$ cat src/rtl/shift_register_sequencer.sv
// Command sequencer for a universal shift register: loads a word, shifts it out WIDTH times
// and rebuilds the serial stream into capturedWord, pulsing done on completion.
module shift_register_sequencer #(
   parameter int unsigned WIDTH = 4,
   parameter int unsigned CNT_W = 3
) (
   input  logic             clockPulse,
   input  logic             Reset,
   input  logic             startRequest,
   input  logic             direction,
   input  logic             fillBit,
   input  logic [WIDTH-1:0] loadWord,
   input  logic             abort,
   input  logic             ShiftOutput,
   output logic             ready,
   output logic             ParallelLoad,
   output logic             ShiftLeft,
   output logic             ShiftRight,
   output logic             ShiftInput,
   output logic [WIDTH-1:0] Data,
   output logic [WIDTH-1:0] capturedWord,
   output logic             done
);

   typedef enum logic [1:0] {StIdle, StLoad, StShift, StDone} stateT;

   localparam logic [CNT_W-1:0] LastCount = CNT_W'(WIDTH - 1);

   stateT            stateQ, stateD;
   logic [WIDTH-1:0] wordQ, wordD;
   logic [WIDTH-1:0] captureQ, captureD;
   logic [WIDTH-1:0] capturedQ, capturedD;
   logic [WIDTH-1:0] captureNext;
   logic [CNT_W-1:0] countQ, countD;
   logic             dirQ, dirD;
   logic             fillQ, fillD;

   always_ff @(posedge clockPulse or posedge Reset) begin
      if (Reset) begin
         stateQ    <= StIdle;
         wordQ     <= '0;
         captureQ  <= '0;
         capturedQ <= '0;
         countQ    <= '0;
         dirQ      <= 1'b0;
         fillQ     <= 1'b0;
      end else begin
         stateQ    <= stateD;
         wordQ     <= wordD;
         captureQ  <= captureD;
         capturedQ <= capturedD;
         countQ    <= countD;
         dirQ      <= dirD;
         fillQ     <= fillD;
      end
   end

   // Left shifts emit the MSB first, so new bits enter at the LSB end; right shifts mirror that.
   always_comb begin
      if (dirQ) begin
         captureNext = {ShiftOutput, captureQ[WIDTH-1:1]};
      end else begin
         captureNext = {captureQ[WIDTH-2:0], ShiftOutput};
      end
   end

   always_comb begin
      stateD    = stateQ;
      wordD     = wordQ;
      captureD  = captureQ;
      capturedD = capturedQ;
      countD    = countQ;
      dirD      = dirQ;
      fillD     = fillQ;

      unique case (stateQ)
         StIdle: begin
            if (startRequest) begin
               wordD  = loadWord;
               dirD   = direction;
               fillD  = fillBit;
               stateD = StLoad;
            end
         end
         StLoad: begin
            captureD = '0;
            countD   = '0;
            stateD   = abort ? StIdle : StShift;
         end
         StShift: begin
            if (abort) begin
               captureD = '0;
               stateD   = StIdle;
            end else begin
               captureD = captureNext;
               countD   = countQ + 1'b1;
               if (countQ == LastCount) begin
                  capturedD = captureNext;
                  stateD    = StDone;
               end
            end
         end
         StDone: begin
            stateD = StIdle;
         end
         default: begin
            stateD = StIdle;
         end
      endcase
   end

   // Every output is decoded from registered state only.
   assign ready        = (stateQ == StIdle);
   assign ParallelLoad = (stateQ == StLoad);
   assign ShiftLeft    = (stateQ == StShift) && !dirQ;
   assign ShiftRight   = (stateQ == StShift) && dirQ;
   assign ShiftInput   = (stateQ == StShift) && fillQ;
   assign done         = (stateQ == StDone);
   assign Data         = wordQ;
   assign capturedWord = capturedQ;

endmodule

$ cat config.mk
export PLATFORM = asap7
export DESIGN_NAME = shift_register_sequencer
export DESIGN_NICKNAME = d
export VERILOG_FILES = /design/src/rtl/shift_register_sequencer.sv
export SDC_FILE = /design/constraint.sdc
export NUM_CORES = 1
export LEC_CHECK = 0
export BUFFER_PORTS_ARGS = -buffer_cell BUFx2_ASAP7_75t_R
export CAP_MARGIN = 20
export CORE_MARGIN = 0.75
export CORE_UTILIZATION = 28
export CORNER = WC
export CTS_CLUSTER_DIAMETER = 15
export DETAILED_ROUTE_END_ITERATION = 10
export GPL_ROUTABILITY_DRIVEN = 0
export PLACE_DENSITY = 0.51
export SETUP_SLACK_MARGIN = 40.0
export SLEW_MARGIN = 20
export SYNTH_ARGS = -nofsm -noshare
export SYNTH_HDL_FRONTEND = slang
export SYNTH_SLANG_ARGS = --single-unit
$ cat constraint.sdc
# times in ps, capacitances in fF
create_clock -name clockPulse -period 410 [get_ports clockPulse]
set_input_delay 61.5 -clock clockPulse [delete_from_list [all_inputs] [get_ports clockPulse]]
set_output_delay 61.5 -clock clockPulse [all_outputs]
set_load 3 [all_outputs]
==> key figures, run 1 <==
Critical path
  • R2R Path End: capturedWord[0]$_DFFE_PP0P_
  • FF-to-FF path depth: 5
  • Worst r2r src: stateQ[1]$_DFFE_PP0P_
  • Critical-path maximum fanout: 4
  • Critical Path Sink Type: primary output
  • Setup slack, reg-to-reg: 50 ps
  • Crit path DAT: 299 ps
  • Setup CP Type: register to primary output
  • Setup crit start kind: register
  • Required @ worst endpoint: 349 ps

Global route
  • Largest net degree at the start of global routing: 12
  • Vias in the first global route: 1049
  • Gr ovfl total: 0
  • GRT Total Usage: 0.04977
  • First-pass GRT wire length: 478 microns

Placement
  • Port buffer count: 24
  • DP HPWL: 225.5 microns
  • Placed cell areas: 18.53 sq um

Logic synthesis
  • Syn Area/Cell: 0.1326 sq um
  • Post-synthesis cell count: 109
  • Warnings from Yosys: 1
  • Number of synthesized register bits: 19
  • Synth Cell Area: 14.45 sq um
  • Synth cell types: 21
  • Sequential area share after synthesis: 0.4985

Layout
  • Number of inserted diodes: 0
  • Post-route cell area: 20.31 sq um
  • Layout Utilization: 0.4059
  • Layout Nets: 180
  • Area Overhead vs Synth: 40.56%
  • Share of layout cells above drive strength 1: 0.4345
  • Layout fillers: 295

Timing
  • Rel. slew slack: 0.7904
  • Fin. max-slew vios: 0
  • RSZ-0062 raised after global routing: yes
  • Final Hold Vio Count: 0
  • Fin Clk Skew: 5.623 ps
  • Tightest hold margin: 4.423 ps
  • Worst Tran Pin Value: 67.08 ps
  • Fin crit share: 0.8782
  • Fmax achieved: 2.777 GHz
  • Tmin final: 360.1 ps
  • TNS Setup: 0 ps
  • Final setup violation count: 0

Routing
  • M4 wire len: 27 microns
  • Vias: 1096
  • Drt first pass iters: 2
  • Final ANT Viol Nets: 0
  • DR WL/cell: 1.323 microns
  • Vias/cell: 4.982
  • Total Wirelength: 291 microns
  • M2 wire length: 116 microns
  • DRT iter0 DRCs: 17
  • DR WL M3: 139 microns
  • DR DRC count: 0

Die
  • Die area: 75.39 sq um
  • Top Ports: 25
  • Initial core utilization: 0.2888
  • Die H: 8.683 microns
  • Die width: 8.683 microns
  • Std cell rows: 26
  • Floorplan Core Area: 50.04 sq um

Clock tree
  • Clock buffer depth: 2
  • Worst-skew pair later-pin latency: 68 ps
  • Num CTS Buffers: 3
  • H-tree depth: 1
  • Clk sinks: 19
  • CTS Root Buffer Type: BUFx2
  • Worst-path clk slew: 53 ps
  • CTS tree: done

Job
  • Max-Cap Viols: 0

Worst hold path
  • Min-Delay Path Class: input pin to register
  • Hold Crit Start: abort
  • Hold depth: 2
  • Hold endpoint: stateQ[1]$_DFFE_PP0P_

Power and ir drop
  • Int Power: 0.07831 mW
  • Power Dens Cells: 5930 nW/um^2
  • Peak supply drop: 1292 uV
  • Reg power frac: 0.362
  • Combinational Power Share: 0.408
  • Clock share of power: 0.230
  • Sw Ratio: 0.3481
  • Static leakage: 207.1 nW
  • Total power: 0.1204 mW
  • Net switching power: 0.04192 mW

Run status
  • Outcome: finished, final reports clean
per-stage QoR:
stage	std cells	setup slack (ps)
3_5_place_dp	201	52.85
5_1_grt	220	36.96
3_3_place_gp	198	59.33
6_report	220	49.94
4_1_cts	214	41.08
2_1_floorplan	127	52.65
worst max-delay path by stage:
stage	from	to	slack, ps	cells past startpoint
2_1_floorplan	countQ[0]$_DFFE_PP0P_	capturedWord[0]$_DFFE_PP0P_	53	4
3_3_place_gp	countQ[1]$_DFFE_PP0P_	capturedWord[0]$_DFFE_PP0P_	59	4
3_5_place_dp	countQ[1]$_DFFE_PP0P_	capturedWord[0]$_DFFE_PP0P_	53	4
4_1_cts	stateQ[1]$_DFFE_PP0P_	ShiftRight	41	4
5_1_grt	stateQ[0]$_DFFE_PP0P_	ShiftInput	37	3
6_report	stateQ[1]$_DFFE_PP0P_	ready	50	4
cell usage in the layout (no fill, tap or decap), drive strengths merged:
master,instances
INV,23
OA21,11
AOI21,2
OR5,1
BUF,49
AND3,4
NAND2,10
OAI21,2
OA211,1
AND2,5
OR2,1
OR4,1
NOR2,1
TIEHI,19
AO32,4
AO21,10
DFFASRHQN,19
OR3,5
sequential cells by signal (all words and copies together), names as in the netlist:
register / count
capturedWord: 4
stateQ: 2
Data: 4
captureQ: 4
dirQ: 1
fillQ: 1
countQ: 3
per-layer routing:
metal  part of all wire  GRT usage  vias to the layer above
M7                    0          0                        -
M4                0.093    0.02488                        9
M1                    -          -                      446
M3                 0.48    0.09623                       55
M2                 0.40     0.1054                      586
M5                0.024    0.01705                        0
M6                    0          0                        0
Yosys cell counts (all sizes together):
| cell type | n | area share |
|---|---|---|
| DFFASRHQN | 19 | 0.50 |
| AND2 | 5 | 0.030 |
| OA211 | 1 | 0.0081 |
| OA21 | 11 | 0.078 |
| OR2 | 1 | 0.0061 |
| OAI21 | 2 | 0.016 |
| OR3 | 5 | 0.030 |
| BUF | 8 | 0.041 |
| INV | 23 | 0.071 |
| OR5 | 1 | 0.0091 |
| NAND2 | 10 | 0.061 |
| OR4 | 1 | 0.0071 |
| TIEHI | 1 | 0.0030 |
| NOR2 | 1 | 0.0061 |
| AND3 | 4 | 0.024 |
| AO32 | 4 | 0.032 |
| AOI21 | 2 | 0.016 |
| AO21 | 10 | 0.063 |
worst max-delay path: stages, from the launching register on:
cell         delay, ps
DFFASRHQNx1         95
BUFx3               42
BUFx3               32
AND2x4              30
BUFx3               31
what timing repair did:
action	CTS	global route
pin swaps	0	1
hold buffers	1	0
endpoints found under the hold margin	1	0
gates resized for setup	6	5
setup buffers	7	6
endpoints found under the setup margin	5	9
gates cloned	1	0
power groups by stage:
stage	clock, mW	sequential, mW	combinational [mW]
2_1_floorplan	0	0.0449	0.0329
3_3_place_gp	0	0.0465	0.0401
3_5_place_dp	0	0.0465	0.0410
4_1_cts	0.0285	0.0438	0.0473
5_1_grt	0.0297	0.0441	0.0521
6_report	0.0277	0.0436	0.0491
cells by family after synthesis:
| group | synth area share |
|---|---|
| AOI/OAI and AO/OA | 0.2129 |
| buffers and inverters | 0.1120 |
| DFF | 0.4985 |
| other | 0.003027 |
| and+or+nand+nor | 0.1736 |
area by class of cell:
class,count,area [sq um],share of cell area
sequential,19,7.203,0.3546
clock buffer,4,0.4228,0.02082
tie,19,0.8311,0.04092
multi-input combinational,58,5.701,0.2807
inverter,23,1.050,0.05169
tap,52,1.516,0.07466
timing repair buffer,45,3.587,0.1766
(Power assumes the default switching activity.)
==> run 2: changes to the inputs <==
==> constraint.sdc (replaced) <==
# times in ps, capacitances in fF
create_clock -name clockPulse -period 470 [get_ports clockPulse]
set_input_delay 70.5 -clock clockPulse [delete_from_list [all_inputs] [get_ports clockPulse]]
set_output_delay 70.5 -clock clockPulse [all_outputs]
set_load 3 [all_outputs]
==> run 2 against run 1 <==
First-iteration DRC count down 53%; count of clock-buffer cells in the layout stayed put; final cell count down 7.7%; clock skew shrank 0.30 ps; critical path depth is the same; worst setup slack improved by 13 ps; sequential share of layout area rose by 3.0 points; critical path type unchanged; hold slack better by 3.7 ps; non-clock buffer count down 17; total power decreased by 19%; die area did not move; global-route usage is 0.45 points lower.
==> key figures, run 2 (same netlist as run 1, synthesis figures left out) <==
Worst hold path
  • Min-Delay Path Class: input pin to async pin

Routing
  • Vias/cell: 4.951
  • DR WL M3: 122 microns
  • Uppermost routed layer: M5
  • M2 wire length: 115 microns
  • DRT iter0 DRCs: 8
  • Vias: 1005
  • DR WL/cell: 1.310 microns
  • M4 wire len: 21 microns
  • Final ANT Viol Nets: 0
  • Drt first pass iters: 2
  • DR DRC count: 0
  • Total Wirelength: 266 microns

Layout
  • Layout Utilization: 0.3744
  • Commonest non-fill, non-tap cells in the layout: 29 x BUFx2, 22 x INVx1, 19 x DFFASRHQNx1, 19 x TIEHIx1, 11 x OA21x2
  • Area Overhead vs Synth: 29.67%
  • Layout Nets: 163
  • Commonest non-fill, non-tap cell in the layout: BUFx2
  • Share of layout cells above drive strength 1: 0.3576
  • Number of inserted diodes: 0
  • Layout fillers: 279

Timing
  • Final setup violation count: 0
  • TNS Setup: 0 ps
  • Tmin final: 407.3 ps
  • Fin crit share: 0.8667
  • RSZ-0062 raised after global routing: no
  • Fin. max-slew vios: 0
  • Worst Tran Pin Value: 99.95 ps
  • Tightest hold margin: 8.153 ps
  • Fin Clk Skew: 5.324 ps
  • Rel. slew slack: 0.6877
  • Final Hold Vio Count: 0
  • Fmax achieved: 2.455 GHz

Power and ir drop
  • Peak supply drop: 1139 uV
  • Total power: 0.09804 mW
  • Power Dens Cells: 5233 nW/um^2
  • Static leakage: 177.5 nW

Critical path
  • Critical-path maximum fanout: 7
  • Required @ worst endpoint: 400 ps
  • Crit path DAT: 337 ps
  • Setup CP Type: register to primary output
  • FF-to-FF path depth: 4
  • Critical Path Sink Type: primary output
  • Setup crit start kind: register

Global route
  • Gr ovfl total: 0
  • Largest net degree at the start of global routing: 12
  • First-pass GRT wire length: 443 microns
  • GRT Total Usage: 0.04525
  • Vias in the first global route: 1006

Die
  • Die width: 8.683 microns
  • Die area: 75.39 sq um
  • Top Ports: 25
  • Die H: 8.683 microns
  • Std cell rows: 26
  • Initial core utilization: 0.2888
  • Floorplan Core Area: 50.04 sq um

Clock tree
  • CTS Root Buffer Type: BUFx2
  • Clock buffer depth: 2
  • Worst-skew pair later-pin latency: 67 ps
  • Clk sinks: 19
  • Num CTS Buffers: 3
  • CTS tree: done
  • Worst-path clk slew: 52 ps
  • H-tree depth: 1

Job
  • Max-Cap Viols: 0

Placement
  • Port buffer count: 24
  • DP HPWL: 214.6 microns

Run status
  • Outcome: finished, final reports clean
[run 2: what timing repair did]
item / CTS / global route
resized for setup: 0 / 0
setup buffers: 1 / 0
setup endpoints to repair: 4 / 0
hold buffers: 0 / 0
[run 2: per-layer routing]
metal,global-route usage,vias to the layer above
M7,0,-
M6,0,0
M5,0.01705,0
M4,0.02001,6
M3,0.08201,36
M2,0.1033,551
M1,-,412
[run 2: path summary, 6_finish.rpt]
kind	from	end	slack [ps]
worst max-delay path	stateQ[0]$_DFFE_PP0P_	ParallelLoad	63
worst min-delay path	Reset	Data[3]$_DFFE_PP0P_	8
worst max register to register	countQ[0]$_DFFE_PP0P_	capturedWord[0]$_DFFE_PP0P_	88
worst min register to register	countQ[1]$_DFFE_PP0P_	countQ[1]$_DFFE_PP0P_	86
max in group asynchronous	Reset	captureQ[3]$_DFFE_PP0P_	377
min in group clockPulse	abort	stateQ[1]$_DFFE_PP0P_	15
[run 2: cell type report]
cell class                      instances  area, sq um  area share
Clock buffer                            4       0.4228     0.02257
Inverter                               23        1.021     0.05447
Multi-Input combinational cell         58        5.584      0.2981
Sequential cell                        19        7.203      0.3844
Tap cell                               52        1.516     0.08093
Tie cell                               19       0.8311     0.04436
Timing Repair Buffer                   28        2.158      0.1152
[run 2: report_power, final]
part,switching [mW],total (mW),internal [mW]
Clock,0.0117,0.0238,0.0121
Combinational,0.0185,0.0343,0.0157
Sequential,0.00422,0.0399,0.0357
Total,0.0344,0.0980,0.0635
[run 2: critical path: stages (launching register included)]
cell and delay, ps:
DFFASRHQNx1 116, INVx2 34, NAND2x1 54, INVx1 24, BUFx2 40
[run 2: through the flow]
step / setup slack (ps) / instances / instance area (sq um)
final: 62.66 / 203 / 18.74
after global routing: 42.60 / 203 / 18.74
after CTS: 57.45 / 203 / 18.74
after detailed placement: 93.52 / 198 / 18.24
after global placement: 100.6 / 196 / 17.98
after floorplan: 112.7 / 127 / 15.24
==> run 3: changes to the inputs <==
--- a/config.mk
+++ b/config.mk
@@ -14,6 +14,7 @@
 export DETAILED_ROUTE_END_ITERATION = 10
 export GPL_ROUTABILITY_DRIVEN = 0
 export PLACE_DENSITY = 0.51
+export RECOVER_POWER = 50
 export SETUP_SLACK_MARGIN = 40.0
 export SLEW_MARGIN = 20
 export SYNTH_ARGS = -nofsm -noshare
==> run 3 against run 2 <==
First-iteration DRC count is the same; hold slack lost 3.4 ps; sequential share of layout area grew 0.24 points; clock skew grew 0.074 ps; final cell count is the same; global-route usage is the same; routed wire length is the same; maximum frequency is essentially flat; flip-flop and latch count is the same; die area is the same.
==> key figures, run 3 (same netlist as run 1, synthesis figures left out) <==
Run status
  • Outcome: finished, final reports clean

Clock tree
  • Num CTS Buffers: 3
  • Worst-skew pair later-pin latency: 67 ps
  • Worst-path clk slew: 52 ps
  • H-tree depth: 1
  • CTS Root Buffer Type: BUFx2
  • Clock buffer depth: 2
  • CTS tree: done
  • Clk sinks: 19
  • Post-CTS Resized: 0

Timing
  • Rel. slew slack: 0.6877
  • Fin. max-slew vios: 0
  • Final worst slack: 62.39 ps
  • Fin Clk Skew: 5.398 ps
  • Fin crit share: 0.8673
  • Fmax achieved: 2.453 GHz
  • TNS Setup: 0 ps
  • RSZ-0062 raised after global routing: no
  • Final Hold Vio Count: 0
  • Tmin final: 407.6 ps
  • Final setup violation count: 0
  • Tightest hold margin: 4.775 ps
  • Worst Tran Pin Value: 99.95 ps

Critical path
  • Max incr delay on CP: 138 ps
  • Critical Path Sink Type: primary output
  • Required @ worst endpoint: 400 ps
  • FF-to-FF path depth: 4
  • Critical path buffers and inverters: 2
  • CP top delay family: flip-flops
  • Slowest CP cell: DFFASRHQNx1
  • Critical-path maximum fanout: 8
  • Crit path cell chain: INVx1 -> AND3x1 -> BUFx2
  • Worst path depth: 3
  • Setup crit start kind: register
  • Setup CP Type: register to primary output
  • Crit path DAT: 337 ps

Die
  • Die area: 75.39 sq um
  • Initial core utilization: 0.2888
  • Floorplan Core Area: 50.04 sq um
  • Std cell rows: 26
  • Die H: 8.683 microns
  • Top Ports: 25
  • Die width: 8.683 microns

Placement
  • Placed cell areas: 18.24 sq um
  • Port buffer count: 24
  • Post-Place Setup Slack: 93.52 ps
  • DP HPWL: 214.6 microns
  • Dpl cells: 198

Global route
  • Vias in the first global route: 1006
  • GRT Total Usage: 0.04525
  • Gr ovfl total: 0
  • Largest net degree at the start of global routing: 12
  • First-pass GRT wire length: 443 microns

Routing
  • Vias: 1012
  • M2 wire length: 116 microns
  • Total Wirelength: 266 microns
  • DR DRC count: 0
  • DR WL/cell: 1.310 microns
  • Drt first pass iters: 2
  • Final ANT Viol Nets: 0
  • DRT iter0 DRCs: 8
  • Vias/cell: 4.985
  • DR WL M3: 121 microns
  • M4 wire len: 21 microns

Layout
  • Non-Filler Instances: 203
  • Area Overhead vs Synth: 28.86%
  • Area taken by multi-input logic gates: 5.584 sq um
  • Reg area: 7.203 sq um
  • Commonest non-fill, non-tap cell in the layout: BUFx2
  • Share of layout cells above drive strength 1: 0.3576
  • Layout Nets: 163
  • Post-route cell area: 18.62 sq um
  • Layout Utilization: 0.3721
  • Number of inserted diodes: 0
  • Commonest non-fill, non-tap cells in the layout: 31 x BUFx2, 22 x INVx1, 19 x DFFASRHQNx1, 19 x TIEHIx1, 11 x OA21x2
  • Layout fillers: 280

Power and ir drop
  • Peak supply drop: 1140 uV
  • Total power: 0.09781 mW
  • Power Dens Cells: 5253 nW/um^2
  • Static leakage: 174.7 nW

Job
  • Max-Cap Viols: 0

Worst hold path
  • Min-Delay Path Class: input pin to async pin
==> run 3: changes by cell type in the layout (fill, tap and decap cells not counted) <==
cell,previous run,this run
BUFx4f,1,0
BUFx2,29,31
BUFx6f,1,0
==> run 3: power breakdown <==
| group | internal (mW) | total (mW) | switching [mW] |
|---|---|---|---|
| sequential | 0.0357 | 0.0399 | 0.00422 |
| combinational | 0.0155 | 0.0341 | 0.0185 |
| clock | 0.0121 | 0.0238 | 0.0117 |
==> run 3: layout make-up <==
| type | count | area share |
|---|---|---|
| Clock buffer | 4 | 0.02271 |
| Tie cell | 19 | 0.04464 |
| Tap cell | 52 | 0.08144 |
| Inverter | 23 | 0.05482 |
| Timing Repair Buffer | 28 | 0.1096 |
| Sequential cell | 19 | 0.3868 |
| Multi-Input combinational cell | 58 | 0.2999 |
==> run 3: path summary, 6_finish.rpt <==
path | to | slack [ps] | from
max | ShiftRight | 62 | dirQ$_DFFE_PP0P_
min | Data[3]$_DFFE_PP0P_ | 5 | Reset
max reg2reg | capturedWord[0]$_DFFE_PP0P_ | 88 | countQ[0]$_DFFE_PP0P_
min reg2reg | countQ[1]$_DFFE_PP0P_ | 86 | countQ[1]$_DFFE_PP0P_
max in group asynchronous | capturedWord[2]$_DFFE_PP0P_ | 373 | Reset
min in group clockPulse | stateQ[1]$_DFFE_PP0P_ | 14 | abort
==> run 3: repair_timing <==
action | 4_1_cts | 5_1_grt
setup buffers | 1 | 0
hold buffers | 0 | 0
endpoints found under the setup margin | 4 | 0
==> run 3: per-layer routing <==
metal  part of all wire  global-route usage
M2                 0.44              0.1033
M3                 0.45             0.08201
M4                0.079             0.02001
M5                0.026             0.01705
M6                    0                   0
M7                    0                   0
==> run 3: worst reg2reg max path, delay by kind of cell, from the launching register on <==
family,cells,stage delay [ps]
and+or+nand+nor,2,150
DFF,1,129
AOI/OAI and AO/OA,1,40
buffers and inverters,1,39
